[config.mk]
export PLATFORM = ihp-sg13g2
export DESIGN_NAME = conf_regs_obi_target
export DESIGN_NICKNAME = d
export VERILOG_FILES = /design/src/rtl/conf_regs_pkg.sv /design/src/rtl/conf_rsp_fifo.sv /design/src/rtl/conf_regs_obi_target.sv
export SDC_FILE = /design/constraint.sdc
export NUM_CORES = 1
export LEC_CHECK = 0
export ABC_CLOCK_PERIOD_IN_PS = 1800
export BUFFER_PORTS_ARGS = -buffer_cell sg13g2_buf_4
export CAP_MARGIN = 20
export CORE_UTILIZATION = 56
export CTS_BUF_LIST = sg13g2_buf_8
export CTS_CLUSTER_DIAMETER = 30
export DETAILED_ROUTE_END_ITERATION = 10
export PLACE_DENSITY = 0.83
export SLEW_MARGIN = 15
export SYNTH_ARGS = -nofsm -noshare
export SYNTH_HDL_FRONTEND = slang
export SYNTH_SLANG_ARGS = --single-unit
[constraint.sdc]
create_clock -name clk_i -period 1.8 [get_ports clk_i]
set_clock_uncertainty 0.2 [all_clocks]
set_input_delay 0.45 -clock clk_i [delete_from_list [all_inputs] [get_ports clk_i]]
set_output_delay 0.45 -clock clk_i [all_outputs]
set_load 0.01 [all_outputs]
[src/rtl/conf_regs_pkg.sv]
// Shared definitions for the e-GPU configuration register target: register map,
// bit positions and the response-buffer entry. PERF_CYC exists only with CONF_REGS_PERF_CNT_EN.
package conf_regs_pkg;

    localparam logic [4:0] CONF_CTRL_OFF   = 5'h00;
    localparam logic [4:0] CONF_START_OFF  = 5'h04;
    localparam logic [4:0] CONF_STATUS_OFF = 5'h08;
    localparam logic [4:0] CONF_KPC_OFF    = 5'h0C;
    localparam logic [4:0] CONF_ARGS_OFF   = 5'h10;
    localparam logic [4:0] CONF_NUMG_OFF   = 5'h14;
    localparam logic [4:0] CONF_PERF_OFF   = 5'h18;

    localparam int unsigned CTRL_EN_BIT     = 0;
    localparam int unsigned START_GO_BIT    = 0;
    localparam int unsigned STATUS_BUSY_BIT = 0;
    localparam int unsigned STATUS_DONE_BIT = 1;

    localparam logic [31:0] CONF_DEAD_VALUE = 32'hBADC_0FFE;

    typedef struct packed {
        logic [31:0] rdata;
        logic        err;
    } rsp_entry_t;

    function automatic logic [31:0] apply_be(input logic [31:0] old_v,
                                             input logic [31:0] new_v,
                                             input logic [3:0]  be);
        logic [31:0] res;
        for (int b = 0; b < 4; b++) begin
            res[b*8 +: 8] = be[b] ? new_v[b*8 +: 8] : old_v[b*8 +: 8];
        end
        return res;
    endfunction

endpackage

[src/rtl/conf_rsp_fifo.sv]
// In-order response buffer for the configuration target; DEPTH entries of rsp_entry_t.
module conf_rsp_fifo
    import conf_regs_pkg::*;
#(
    parameter int unsigned DEPTH = 2,
    localparam int unsigned CW   = $clog2(DEPTH + 1)
) (
    input  logic          clk_i,
    input  logic          rst_i,
    input  logic          push_i,
    input  rsp_entry_t    din_i,
    input  logic          pop_i,
    output rsp_entry_t    dout_o,
    output logic          full_o,
    output logic          empty_o,
    output logic [CW-1:0] count_o
);

    localparam int unsigned    PW       = (DEPTH > 1) ? $clog2(DEPTH) : 1;
    localparam logic [PW-1:0]  LAST_IDX = PW'(DEPTH - 1);

    rsp_entry_t    mem_q [DEPTH];
    logic [PW-1:0] wr_ptr_q, rd_ptr_q;
    logic [CW-1:0] count_q;
    logic          do_push, do_pop;

    assign full_o  = (count_q == CW'(DEPTH));
    assign empty_o = (count_q == '0);
    assign count_o = count_q;
    assign dout_o  = mem_q[rd_ptr_q];
    assign do_push = push_i & ~full_o;
    assign do_pop  = pop_i & ~empty_o;

    always_ff @(posedge clk_i) begin
        if (do_push) begin
            mem_q[wr_ptr_q] <= din_i;
        end
    end

    always_ff @(posedge clk_i) begin
        if (rst_i) begin
            wr_ptr_q <= '0;
            rd_ptr_q <= '0;
            count_q  <= '0;
        end else begin
            if (do_push) begin
                wr_ptr_q <= (wr_ptr_q == LAST_IDX) ? '0 : wr_ptr_q + PW'(1);
            end
            if (do_pop) begin
                rd_ptr_q <= (rd_ptr_q == LAST_IDX) ? '0 : rd_ptr_q + PW'(1);
            end
            count_q <= count_q + CW'(do_push) - CW'(do_pop);
        end
    end

endmodule

[src/rtl/conf_regs_obi_target.sv]
// OBI responder for the e-GPU configuration registers: decode, byte-enabled writes,
// buffered responses, kernel launch/busy/done. Define CONF_REGS_PERF_CNT_EN for PERF_CYC at 0x18.
module conf_regs_obi_target
    import conf_regs_pkg::*;
#(
    parameter int unsigned RSP_DEPTH  = 2,
    parameter int unsigned ADDR_W     = 32,
    parameter logic [31:0] DEAD_VALUE = CONF_DEAD_VALUE
) (
    input  logic              clk_i,
    input  logic              rst_i,
    input  logic              req_i,
    input  logic              we_i,
    input  logic [3:0]        be_i,
    input  logic [ADDR_W-1:0] addr_i,
    input  logic [31:0]       wdata_i,
    output logic              gnt_o,
    output logic              rvalid_o,
    input  logic              rready_i,
    output logic [31:0]       rdata_o,
    output logic              err_o,
    output logic              start_o,
    output logic [31:0]       kernel_pc_o,
    output logic [31:0]       args_ptr_o,
    output logic [15:0]       num_groups_o,
    input  logic              gpu_done_i
);

    localparam int unsigned CNT_W = $clog2(RSP_DEPTH + 1);

    logic        ctrl_en_q, ctrl_en_d;
    logic        busy_q, busy_d;
    logic        done_q, done_d;
    logic        start_q;
    logic [31:0] kpc_q, kpc_d;
    logic [31:0] args_q, args_d;
    logic [15:0] numg_q, numg_d;
    logic [31:0] numg_merged;
`ifdef CONF_REGS_PERF_CNT_EN
    logic [31:0] perf_q, perf_d;
`endif

    logic             accept, wr_acc, launch;
    logic [4:0]       reg_off;
    logic [31:0]      rd_data;
    logic             rd_err;
    rsp_entry_t       rsp_in, rsp_head;
    logic             fifo_full, fifo_empty;
    logic [CNT_W-1:0] fifo_count;
    logic             unused_ok;

    assign reg_off = {addr_i[4:2], 2'b00};
    assign gnt_o   = req_i & ~fifo_full & ~rst_i;
    assign accept  = req_i & gnt_o;
    assign wr_acc  = accept & we_i;

    always_comb begin
        rd_data = '0;
        rd_err  = 1'b0;
        case (reg_off)
            CONF_CTRL_OFF:   rd_data[CTRL_EN_BIT] = ctrl_en_q;
            CONF_START_OFF:  rd_data = '0;
            CONF_STATUS_OFF: begin
                rd_data[STATUS_BUSY_BIT] = busy_q;
                rd_data[STATUS_DONE_BIT] = done_q;
            end
            CONF_KPC_OFF:    rd_data = kpc_q;
            CONF_ARGS_OFF:   rd_data = args_q;
            CONF_NUMG_OFF:   rd_data = {16'h0000, numg_q};
`ifdef CONF_REGS_PERF_CNT_EN
            CONF_PERF_OFF:   rd_data = perf_q;
`endif
            default: begin
                rd_data = DEAD_VALUE;
                rd_err  = 1'b1;
            end
        endcase
    end

    assign rsp_in.rdata = we_i ? 32'h0 : rd_data;
    assign rsp_in.err   = rd_err;
    assign numg_merged  = apply_be({16'h0000, numg_q}, wdata_i, be_i);

    always_comb begin
        ctrl_en_d = ctrl_en_q;
        busy_d    = busy_q;
        done_d    = done_q;
        kpc_d     = kpc_q;
        args_d    = args_q;
        numg_d    = numg_q;
        launch    = 1'b0;
        if (wr_acc) begin
            case (reg_off)
                CONF_CTRL_OFF:   if (be_i[0]) ctrl_en_d = wdata_i[CTRL_EN_BIT];
                CONF_START_OFF:  launch = be_i[0] & wdata_i[START_GO_BIT] & ctrl_en_q & ~busy_q;
                CONF_STATUS_OFF: if (be_i[0] & wdata_i[STATUS_DONE_BIT]) done_d = 1'b0;
                CONF_KPC_OFF:    kpc_d  = apply_be(kpc_q, wdata_i, be_i);
                CONF_ARGS_OFF:   args_d = apply_be(args_q, wdata_i, be_i);
                CONF_NUMG_OFF:   numg_d = numg_merged[15:0];
                default: ;
            endcase
        end
        if (launch) begin
            busy_d = 1'b1;
            done_d = 1'b0;
        end
        // Completion is applied last so it wins over a same-cycle done clear.
        if (gpu_done_i & busy_q) begin
            busy_d = 1'b0;
            done_d = 1'b1;
        end
    end

`ifdef CONF_REGS_PERF_CNT_EN
    always_comb begin
        perf_d = perf_q;
        if (launch) begin
            perf_d = '0;
        end else if (busy_q) begin
            perf_d = perf_q + 32'd1;
        end
    end
`endif

    always_ff @(posedge clk_i) begin
        if (rst_i) begin
            ctrl_en_q <= 1'b0;
            busy_q    <= 1'b0;
            done_q    <= 1'b0;
            start_q   <= 1'b0;
            kpc_q     <= '0;
            args_q    <= '0;
            numg_q    <= '0;
`ifdef CONF_REGS_PERF_CNT_EN
            perf_q    <= '0;
`endif
        end else begin
            ctrl_en_q <= ctrl_en_d;
            busy_q    <= busy_d;
            done_q    <= done_d;
            start_q   <= launch;
            kpc_q     <= kpc_d;
            args_q    <= args_d;
            numg_q    <= numg_d;
`ifdef CONF_REGS_PERF_CNT_EN
            perf_q    <= perf_d;
`endif
        end
    end

    conf_rsp_fifo #(
        .DEPTH (RSP_DEPTH)
    ) u_rsp_fifo (
        .clk_i   (clk_i),
        .rst_i   (rst_i),
        .push_i  (accept),
        .din_i   (rsp_in),
        .pop_i   (rready_i & rvalid_o),
        .dout_o  (rsp_head),
        .full_o  (fifo_full),
        .empty_o (fifo_empty),
        .count_o (fifo_count)
    );

    assign rvalid_o     = ~fifo_empty & ~rst_i;
    assign rdata_o      = rvalid_o ? rsp_head.rdata : 32'h0;
    assign err_o        = rvalid_o & rsp_head.err;
    assign start_o      = start_q & ~rst_i;
    assign kernel_pc_o  = kpc_q;
    assign args_ptr_o   = args_q;
    assign num_groups_o = numg_q;

    // Address bits outside [4:2] are deliberately not decoded.
    assign unused_ok = ^{addr_i[ADDR_W-1:5], addr_i[1:0], fifo_count};

endmodule

# Word-level counts from Yosys, hierarchy flattened
# Memory sizes are Yosys's and may differ from the RTL's. A register that Yosys moved wholly into a read port is not among the register bits.
# Cells that the tools add are included.
op_classes:
  add_sub_neg: 4
  eq_ne: 6
  muxes: 19
  bitwise_logic: 19
  reduce_logical: 21
op_table:
  columns: ["operator", "count"]
  rows:
  - ["30-bit one-hot mux with 4 select lines", 1]
  - ["32-bit 2-to-1 mux", 2]
  - ["3-bit AND reduction", 12]
  - ["1-bit bitwise AND", 15]
  - ["1-bit 2-to-1 mux", 14]
  - ["1-bit one-hot mux with 5 select lines", 2]
  - ["3-bit nonzero test", 3]
  - ["3-bit by 2-bit equality test with 1-bit output (second input constant)", 2]
  - ["3-bit equality test (second input constant)", 2]
  - ["6-bit OR reduction", 1]
  - ["5-bit zero test", 1]
  - ["1-bit NOT", 4]
  - ["2-bit OR reduction", 2]
  - ["3-bit by 1-bit equality test with 1-bit output (second input constant)", 1]
  - ["3-bit OR reduction", 1]
  - ["1-bit adder (second input constant)", 2]
  - ["2-bit by 1-bit adder with 2-bit output", 1]
  - ["2-bit equality test (second input constant)", 1]
  - ["2-bit zero test", 1]
  - ["2-bit by 1-bit subtractor with 2-bit output", 1]
word_totals:
  regBits: 88
  mem_bits_rw: 66
  in_bits: 74
  out_inout_bits: 116
  elab_cells: 87
  memories: 1
memory_table:
  columns: ["memory", "depth", "width", "read_ports", "rd_ports_with_merged_regs", "write_ports", "line_no", "rtl"]
  rows:
  - ["u_rsp_fifo.mem_q", 2, 33, 1, 1, 1, "conf_rsp_fifo.sv:22", "rsp_entry_t mem_q [DEPTH];"]

# Logic depth before layout (Yosys ltp)
# Gate-level depths: netlist of run 1.
logic_depth:
  ltp_word: 9
  depth_mapped: 8
  ltp_nobuf: 4

# By module
# From an unflattened synthesis of run 1, not the netlist that was laid out.
unflattened:
  hier_cells: 750
  hier_area_um2: 14468.7
modules_own_cells:
  columns: ["module", "instances", "cells_each", "area_per_inst_um2", "seq_area_each_um2"]
  rows:
  - ["conf_regs_obi_target", 1, 544, 8798.7, 4115.1]
  - ["conf_rsp_fifo", 1, 206, 5670.0, 3478.2]

# Least setup slack after synthesis of run 1
# Ideal clock, no wire load.
synth_path:
  path_kind: "in2out"
  start: "input rst_i"
  end: "output start_o"
  arrival_time_ns: 1.050
  t_required_ns: 1.150
  setup_slack_ns: 0.100
  stages: 5
  n_path_buf: 4
  path_cell_list: "buf_8 buf_1 buf_1 buf_1 nor2b_1"
synth_between:
  elab_chain_cells: 2
synth_lines:
  columns: ["element", "line_no", "rtl"]
  rows:
  - ["start: declaration", "conf_regs_obi_target.sv:11", "input logic rst_i,"]
  - ["1-bit NOT", "conf_regs_obi_target.sv:168", "assign start_o = start_q & ~rst_i;"]
  - ["1-bit bitwise AND", "conf_regs_obi_target.sv:168", null]
  - ["end: declaration", "conf_regs_obi_target.sv:22", "output logic start_o,"]
# No other way between the ends.

# Final worst setup path of run 1
layout_path:
  start: "register u_rsp_fifo.count_q[0] (netlist: u_rsp_fifo.count_o[0])"
  end: "output rdata_o[7]"
layout_between:
  elab_chain_cells: 4
layout_lines:
  columns: ["element", "line_no", "rtl"]
  rows:
  - ["start: declaration", "conf_rsp_fifo.sv:24", "logic [CW-1:0] count_q;"]
  - ["start signal: assignment", "conf_rsp_fifo.sv:52", "count_q <= count_q + CW'(do_push) - CW'(do_pop);"]
  - ["2-bit zero test", "conf_rsp_fifo.sv:28", "assign empty_o = (count_q == '0);"]
  - ["1-bit NOT", "conf_regs_obi_target.sv:165", "assign rvalid_o = ~fifo_empty & ~rst_i;"]
  - ["1-bit bitwise AND", "conf_regs_obi_target.sv:165", null]
  - ["32-bit 2-to-1 mux", "conf_regs_obi_target.sv:166", "assign rdata_o = rvalid_o ? rsp_head.rdata : 32'h0;"]
  - ["end: declaration", "conf_regs_obi_target.sv:20", "output logic [31:0] rdata_o,"]
# No other way between the ends.

==> flow_summary.toml, run 1 <==
[outcome]
status = "finished, violations left"
violations = "max-fanout violations"

[grt]
antenna_found_initial = 0
gr-usage-metal2_pct = 28.5
grt_max_degree = 17
grt_first_pass_wirelength_um = 49600
grtUsagemetal3_pct = 17.6
busiest_layer = "Metal2"
use_metal4_pct = 0.127
grt_usage_pct = 11.3
grt_pass1_vias = 7161
grt.overflow.total = 0

[worst_setup_path]
cp.required_ps = 1150
crit_chain = "nor2_2, or2_2, buf_8, buf_16, nor2_2, buf_8"
startpoint_type = "register"
end_kind = "primary output"
ff2ff_setup_slack_ps = 240
worstRegToRegCells = 6
cp-startpoint = "u_rsp_fifo.count_o[0]"
crit_arrival_ps = 1110
crit_path_end = "rdata_o[7]"
path_class = "register to primary output"
rr_endpoint = "kernel_pc_o[1]"
reg2reg_from = "u_rsp_fifo.count_o[1]"
cpPeakStageDelay_ps = 200
cpMaxStageDelayCell = "or2_2"
cp_max_fo = 8
worstSetupPathDepth = 6
cp_top_family = "simple AND/OR/NAND/NOR gates"
worstPathBufferInverterCount = 3

[cells_and_area]
final_nets = 1319
diodes = 0
syn_to_final_growth_pct = 35.5
drive_gt1_share_pct = 23.1

[place]
dp_hpwl_um = 25800
numPortBuffers = 160
post-place-ws_ps = -16.4
place_congestion = 0.525

[synthesis]
ys_warn_count = 1
syn_avg_cell_area_um2 = 17.2
synth_seq_area_share_pct = 52.2
yosys_register_bits = 155
syn_inst = 844
netlist_area_um2 = 14500
ys_types = 33

[power_and_ir_drop]
ir_drop_mv = 7.35
power.leakage_nw = 522
switchingPower_mw = 1.39
clkPwrFrac_pct = 36.0
switching_share_pct = 16.4
power_frac_comb_pct = 6.3
power_density_nw_per_um2 = 431
power_frac_seq_pct = 57.7
internal-power_mw = 7.10

[min_path]
hp-start = "u_rsp_fifo.mem_q[0][13]"
hold_path.class = "register to register"
hold_depth = 2

[routing]
first_pass_iters = 4
via_per_inst = 5.64
drcViolationCount = 0
wl_um = 33000
ant_nets = 0
drtIter0Drc = 366
vias = 7040
wl_per_cell_um = 26.4

[clock_network]
clock_tree.htree_level_count = 5
clock_latency_ps = 310
cts_hold_buf = 0
cts_tree = "done"
cts.sinks = 155
clk_path_buf_depth = 3
path_clk_slew_ps = 20
cts_buffers = 49
cts-root-buf = "buf_8"

[sta]
slew_headroom_pct = 86.0
timing.final.ws_setup_ps = 44.1
slew_violations = 0
finalSetupViolCount = 0
hold_viol_final = 0
whs_ps = 82.9
tightest_slew_ps = 351
rsz0062_at_grt = "yes"
fin_crit_ps = 1760
fmax_mhz = 570
fanout_violations = 1
timing.final.crit_share_pct = 97.5

[floorplan]
die_y_um = 196
coreArea_um2 = 25500
rows = 42
die_x_um = 196
tap_cells = 0
dieArea_um2 = 38500
io_pins = 190
initial_utilization_pct = 56.9

[flow_run]
maxCapViolations = 0
## registers in the layout, summed over array words and instances (netlist names), named ones only
register,cells
kernel_pc_o,32
num_groups_o,16
u_rsp_fifo.wr_ptr_q,1
u_rsp_fifo.count_o,2
ctrl_en_q,1
u_rsp_fifo.mem_q,66
done_q,1
u_rsp_fifo.rd_ptr_q,1
args_ptr_o,32
start_q,1
busy_q,1
## area by class of cell
| type | instances | area (um2) |
|---|---|---|
| Sequential cell | 155 | 7600 |
| Multi-Input combinational cell | 607 | 6260 |
| Timing Repair Buffer | 269 | 3490 |
| Clock buffer | 49 | 1160 |
| Fill cell | 1033 | 5830 |
| Clock inverter | 5 | 27.2 |
| Inverter | 8 | 43.5 |
| Tie cell | 155 | 1120 |
## worst min-delay path by stage
stage                               to
2_1_floorplan   u_rsp_fifo.mem_q[0][0]
3_3_place_gp   u_rsp_fifo.mem_q[0][16]
3_5_place_dp    u_rsp_fifo.mem_q[0][2]
4_1_cts         u_rsp_fifo.mem_q[0][2]
5_1_grt        u_rsp_fifo.mem_q[1][13]
6_report       u_rsp_fifo.mem_q[0][13]
## cell usage after synthesis (all sizes together)
cell type / count / area share [%]
nor2b: 100 / 6.3
a21oi: 112 / 7.0
nor3: 6 / 0.37
nand2b: 19 / 1.2
nand3: 18 / 1.1
a221oi: 2 / 0.20
o21ai: 48 / 3.0
and2: 2 / 0.12
nand2: 123 / 6.2
or3: 1 / 0.087
nand3b: 9 / 0.79
buf: 73 / 5.0
mux2: 81 / 10
inv: 8 / 0.30
dfrbpq: 155 / 52
tiehi: 1 / 0.050
or2: 2 / 0.12
a21o: 4 / 0.35
xnor2: 1 / 0.10
nor2: 44 / 2.2
nor4: 7 / 0.90
or4: 8 / 0.80
nand4: 3 / 0.22
a22oi: 17 / 1.3
## power by group through the flow
| stage | clock network [mW] | registers, mW | logic [mW] |
|---|---|---|---|
| 6_report | 3.06 | 4.89 | 0.536 |
| 5_1_grt | 3.22 | 4.90 | 0.584 |
| 4_1_cts | 3.06 | 4.89 | 0.494 |
| 3_5_place_dp | 0 | 4.93 | 0.485 |
| 3_3_place_gp | 0 | 4.92 | 0.475 |
| 2_1_floorplan | 0 | 4.91 | 0.313 |
## metal layers
| layer | vias up | share of wire, % | wire (um) |
|---|---|---|---|
| Metal1 | 3646 | - | - |
| Metal2 | 3212 | 54 | 17900 |
| Metal3 | 180 | 43 | 14200 |
| Metal4 | 2 | 2.9 | 952 |
| Metal5 | - | 0.0091 | 3 |
## what timing repair did
action / in CTS / in global routing
resized for setup: 8 / 48
pin swaps: 1 / 16
setup endpoints to repair: 35 / 25
setup buffers: 4 / 5
## stage by stage
stage | setup TNS (ps) | power [mW] | cells | area, um2 | utilization, %
after detailed placement | -16.4 | 5.41 | 1187 | 18200 | 71.1
after global routing | -306 | 8.70 | 1248 | 19700 | 77.2
final | 0 | 8.49 | 1248 | 19700 | 77.2
after CTS | 0 | 8.44 | 1245 | 19400 | 76.0
after global placement | 0 | 5.40 | 1187 | 18200 | 71.1
after floorplan | 0 | 5.22 | 998 | 15700 | -
## placed cells by master, fill, tap and decap left out, drive strengths merged, types with 6 or more instances in the layout
| cell | synthesis | layout |
|---|---|---|
| a21oi | 112 | 112 |
| nand3 | 18 | 18 |
| nor2b | 100 | 100 |
| mux2 | 81 | 81 |
| nand3b | 9 | 9 |
| dfrbpq | 155 | 155 |
| nor3 | 6 | 6 |
| inv | 8 | 13 |
| o21ai | 48 | 48 |
| nor4 | 7 | 7 |
| nand2b | 19 | 19 |
| tiehi | 1 | 155 |
| or4 | 8 | 8 |
| nand2 | 123 | 123 |
| buf | 73 | 318 |
| nor2 | 44 | 44 |
| a22oi | 17 | 17 |
## cells by family after synthesis
family	Yosys count	share of synthesized area (%)
compound gates	183	11.8
xor+xnor	1	0.0999
buf+inv	81	5.27
flops	155	52.2
mux	81	10.1
other cells	1	0.0499
simple gates	342	20.4
## tightest hold or removal path, cell delays in order, from the launching register on
cell and delay, ps:
dfrbpq_1 170, nand2_1 40, o21ai_1 40
No activity file was read; power rests on OpenSTA's default activity.
==> run 2, diff against run 1 <==
--- a/config.mk
+++ b/config.mk
@@ -6,13 +6,15 @@
 export NUM_CORES = 1
 export LEC_CHECK = 0
 export ABC_CLOCK_PERIOD_IN_PS = 1800
-export BUFFER_PORTS_ARGS = -buffer_cell sg13g2_buf_4
 export CAP_MARGIN = 20
-export CORE_UTILIZATION = 56
+export CELL_PAD_IN_SITES_DETAIL_PLACEMENT = 1
+export CELL_PAD_IN_SITES_GLOBAL_PLACEMENT = 1
+export CORE_UTILIZATION = 51
 export CTS_BUF_LIST = sg13g2_buf_8
 export CTS_CLUSTER_DIAMETER = 30
 export DETAILED_ROUTE_END_ITERATION = 10
-export PLACE_DENSITY = 0.83
+export DONT_BUFFER_PORTS = 1
+export PLACE_DENSITY_LB_ADDON = 0.1
 export SLEW_MARGIN = 15
 export SYNTH_ARGS = -nofsm -noshare
 export SYNTH_HDL_FRONTEND = slang
==> run 2 against run 1 <==
Compared with the run above: the run still ends with max-fanout violations unresolved; critical path depth decreased by 1; global-route usage about the same; clock power about the same; cell area decreased by 15%; fmax increased by 0.74%; non-clock buffer count decreased by 205; clock-buffer cell count unchanged; setup slack improved by 13 ps; largest power group unchanged.
==> flow_summary.toml, run 2 (synthesis results as in run 1) <==
[power_and_ir_drop]
ir_drop_mv = 5.61
power_density_nw_per_um2 = 496
power.leakage_nw = 686

[clock_network]
clock_latency_ps = 310
path_clk_slew_ps = 30
cts-root-buf = "buf_8"
cts_tree = "done"
clock_tree.htree_level_count = 5
clk_path_buf_depth = 3
cts.sinks = 155
cts_buffers = 49
cts_hold_buf = 0

[worst_setup_path]
cp_max_fo = 7
end_kind = "primary output"
path_class = "register to primary output"
startpoint_type = "register"
cp.required_ps = 1150
crit_arrival_ps = 1090

[floorplan]
die_y_um = 204
tap_cells = 0
dieArea_um2 = 41500
rows = 44
io_pins = 190
initial_utilization_pct = 51.9
coreArea_um2 = 28000
die_x_um = 204

[place]
dp.cells = 986
dp_hpwl_um = 25800
dpl-instance-area_um2 = 15500
numPortBuffers = 0
place_congestion = 0.542

[cells_and_area]
final_common_cell = "tiehi"
fin_cells = 1043
final_cell_mix = "155 x tiehi, 152 x dfrbpq_1, 122 x nand2_1"
diodes = 0
drive_gt1_share_pct = 10.4
final_util_pct = 59.8
stdcell_area_um2 = 16800
syn_to_final_growth_pct = 15.4
final_nets = 1114
regMostFlops = "u_rsp_fifo.mem_q"
largest_reg_flops = 66

[sta]
timing.final.crit_share_pct = 96.8
finalSetupViolCount = 0
tightest_slew_ps = 321
fanout_violations = 1
fmax_mhz = 574
slew_violations = 0
tns_ps = 0
hold_viol_final = 0
rsz0062_at_grt = "yes"
slew_headroom_pct = 87.2
whs_ps = 2.57
fin_crit_ps = 1740

[outcome]
status = "finished, violations left"
violations = "max-fanout violations"

[grt]
grt_first_pass_wirelength_um = 52300
grt_usage_pct = 11.3
antenna_found_initial = 0
grt.overflow.total = 0
grt_max_degree = 105
grt_pass1_vias = 6837

[routing]
wl_um = 34900
vias = 6292
drtIter0Drc = 359
first_pass_iters = 4
drcViolationCount = 0
via_per_inst = 6.03
wl_per_cell_um = 33.4
ant_nets = 0

[min_path]
hold_path.class = "input port to register"

[flow_run]
maxCapViolations = 0
-- run 2: path summary, 6_finish.rpt --
check / from / to / slack (ps) / depth (start not counted)
min reg2reg: u_rsp_fifo.mem_q[1][13] / u_rsp_fifo.mem_q[1][13] / 90 / 2
min: rst_i / num_groups_o[0] / 3 / 1
max reg2reg: u_rsp_fifo.count_o[1] / u_rsp_fifo.mem_q[0][27] / 370 / 6
max: u_rsp_fifo.count_o[0] / rdata_o[18] / 60 / 5
-- run 2: power breakdown --
group | switching, mW | internal [mW]
logic | 0.185 | 0.152
clock network | 1.08 | 2.00
registers | 0.0542 | 4.84
total | 1.32 | 6.99
-- run 2: worst max-delay path, cell delays in order, from the launching register on --
cell and delay [ps]:
dfrbpq_2 220, nor2_2 60, or2_2 160, buf_1 90, buf_2 110, nor2_1 140
-- run 2: what timing repair did --
| action | CTS | global route |
|---|---|---|
| endpoints found under the setup margin | 27 | 33 |
| endpoints found under the hold margin | 0 | 1 |
| setup buffers | 3 | 0 |
| gates cloned | 0 | 0 |
| pin swaps | 2 | 7 |
| resized for setup | 24 | 11 |
-- run 2: final cells by class --
| cell class | instances | area (um2) |
|---|---|---|
| multi-input combinational | 607 | 6250 |
| fill | 1799 | 11300 |
| clock inverter | 5 | 27.2 |
| inverter | 8 | 43.5 |
| sequential | 155 | 7600 |
| timing repair buffer | 64 | 572 |
| clock buffer | 49 | 1160 |
| tie | 155 | 1120 |
-- run 2: per-layer routing --
layer   wire length, um  vias to the layer above  GRT usage, %
Metal5                2                        -             0
Metal4             1030                        2        0.0857
Metal3            15500                      128          17.9
Metal2            18400                     2939          28.2
Metal1                -                     3223             -
-- run 2: through the flow --
step	power, mW	setup WS (ps)
2_1_floorplan	5.22	100
3_3_place_gp	5.23	72.0
3_5_place_dp	5.24	78.7
4_1_cts	8.31	18.3
5_1_grt	8.54	-34.6
6_report	8.32	57.1
==> run 3, diff against run 2 <==
--- a/config.mk
+++ b/config.mk
@@ -7,7 +7,7 @@
 export LEC_CHECK = 0
 export ABC_CLOCK_PERIOD_IN_PS = 1800
 export CAP_MARGIN = 20
-export CELL_PAD_IN_SITES_DETAIL_PLACEMENT = 1
+export CELL_PAD_IN_SITES_DETAIL_PLACEMENT = 0
 export CELL_PAD_IN_SITES_GLOBAL_PLACEMENT = 1
 export CORE_UTILIZATION = 51
 export CTS_BUF_LIST = sg13g2_buf_8
@@ -15,7 +15,6 @@
 export DETAILED_ROUTE_END_ITERATION = 10
 export DONT_BUFFER_PORTS = 1
 export PLACE_DENSITY_LB_ADDON = 0.1
-export SLEW_MARGIN = 15
 export SYNTH_ARGS = -nofsm -noshare
 export SYNTH_HDL_FRONTEND = slang
 export SYNTH_SLANG_ARGS = --single-unit
==> run 3 against run 2 <==
Compared with the run above: critical endpoint is now rdata_o[10]; largest power group unchanged; first-iteration DRC count fell by 16%; sequential share of layout area decreased by 0.11 points; cell count about the same; the run still ends with max-fanout violations unresolved; power down 0.15%; sequential power is essentially flat; largest cell class unchanged; fmax is 2.2% higher.
==> flow_summary.toml, run 3 (synthesis results as in run 1) <==
[cells_and_area]
regMostFlops = "u_rsp_fifo.mem_q"
final_cell_mix = "155 x tiehi, 153 x dfrbpq_1, 122 x nand2_1"
syn_to_final_growth_pct = 15.6
final_common_cell = "tiehi"
final_util_pct = 60.0
drive_gt1_share_pct = 11.1
largest_reg_flops = 66
diodes = 0
final_nets = 1113

[power_and_ir_drop]
switching_share_pct = 15.8
switchingPower_mw = 1.31
power_frac_comb_pct = 4.0
power.leakage_nw = 786
clkPwrFrac_pct = 37.1
ir_drop_mv = 11.4
power_frac_seq_pct = 58.9
internal-power_mw = 6.99
finalPower_mw = 8.30
power_density_nw_per_um2 = 494

[place]
place_congestion = 0.542
numPortBuffers = 0
post-place-ws_ps = 67.2
dp_hpwl_um = 24100

[sta]
rsz0062_at_grt = "no"
fanout_violations = 1
timing.final.crit_share_pct = 94.8
fin_crit_ps = 1710
fmax_mhz = 586
tightest_slew_ps = 291
slew_headroom_pct = 88.4
finalSetupViolCount = 0
timing.final.ws_setup_ps = 94.0
slew_violations = 0
hold_viol_final = 0

[floorplan]
tap_cells = 0
io_pins = 190
die_y_um = 204
initial_utilization_pct = 51.9
rows = 44
die_x_um = 204
dieArea_um2 = 41500
coreArea_um2 = 28000

[clock_network]
cts.sinks = 155
clk_path_buf_depth = 3
clock_tree.htree_level_count = 5
clock_latency_ps = 310
cts-root-buf = "buf_8"
cts_buffers = 49
cts_tree = "done"
path_clk_slew_ps = 30

[flow_run]
maxCapViolations = 0

[worst_setup_path]
path_class = "register to primary output"
worstRegToRegCells = 6
reg2reg_from = "u_rsp_fifo.count_o[1]"
crit_arrival_ps = 1060
end_kind = "primary output"
startpoint_type = "register"
ff2ff_setup_slack_ps = 380
cp_max_fo = 8
rr_endpoint = "u_rsp_fifo.mem_q[0][26]"
cp.required_ps = 1150

[outcome]
violations = "max-fanout violations"
status = "finished, violations left"

[routing]
first_pass_iters = 4
via_per_inst = 5.88
wl_per_cell_um = 30.6
ant_nets = 0
drcViolationCount = 0
wl_um = 31900
vias = 6123
drtIter0Drc = 303

[grt]
grt_max_degree = 105
grt_usage_pct = 10.2
grt.overflow.total = 0
antenna_found_initial = 0
grt_first_pass_wirelength_um = 47500
grt_pass1_vias = 6407

[min_path]
hold_path.class = "input port to register"
hp-start = "rst_i"
hold_depth = 1
hold_path_end = "num_groups_o[3]"
==> run 3: cell count changes in the layout (fill, tap and decap cells not counted), sizes merged <==
cell | before | now
buf | 113 | 111
dlygate4sd3 | 0 | 1
==> run 3: how the worst max path moves through the flow <==
stage                          start          end  depth (start not counted)
2_1_floorplan                  rst_i      start_o                          5
3_3_place_gp                   rst_i  rdata_o[28]                          4
3_5_place_dp                   rst_i  rdata_o[25]                          4
4_1_cts        u_rsp_fifo.count_o[1]  rdata_o[19]                          5
5_1_grt        u_rsp_fifo.count_o[0]   rdata_o[8]                          5
6_report       u_rsp_fifo.count_o[0]  rdata_o[10]                          5
==> run 3: what timing repair did <==
action | in CTS | in global routing
gates resized for setup | 26 | 18
setup buffers | 1 | 0
cloned | 0 | 0
pin swaps | 2 | 0
setup endpoints to repair | 27 | 32
hold buffers | 0 | 1
endpoints found under the hold margin | 0 | 3
==> run 3: layout make-up <==
type,instances,area [um2]
Tie cell,155,1120
Timing Repair Buffer,63,579
Fill cell,1477,11200
Clock inverter,5,27.2
Multi-Input combinational cell,607,6280
Sequential cell,155,7600
Clock buffer,49,1160
Inverter,8,43.5
==> run 3: metal layers <==
| metal | vias up | global-route usage (%) | wire length, um |
|---|---|---|---|
| Metal5 | - | 0 | 4 |
| Metal4 | 2 | 0.225 | 668 |
| Metal3 | 102 | 17.1 | 14800 |
| Metal2 | 2785 | 24.4 | 16400 |
| Metal1 | 3234 | - | - |
==> run 3: power by group through the flow <==
stage / registers (mW) / logic [mW] / clock network [mW]
2_1_floorplan: 4.91 / 0.313 / 0
3_3_place_gp: 4.92 / 0.301 / 0
3_5_place_dp: 4.93 / 0.308 / 0
4_1_cts: 4.89 / 0.319 / 3.09
5_1_grt: 4.90 / 0.367 / 3.25
6_report: 4.89 / 0.331 / 3.08
==> run 3: stage by stage <==
step	hold WS (ps)	cell area (um2)	instances	TNS, ps
after global routing	10.1	16800	1042	0
after floorplan	60.5	15700	998	0
after global placement	73.0	15500	986	0
after CTS	8.59	16700	1041	-51.4
final	2.43	16800	1042	0
after detailed placement	79.8	15500	986	0
==> run 3: worst max-delay path, stage by stage (launching register included) <==
cell and delay (ps):
dfrbpq_2 210, nor2_2 50, or2_2 160, buf_4 110
buf_4 110, nor2_2 100
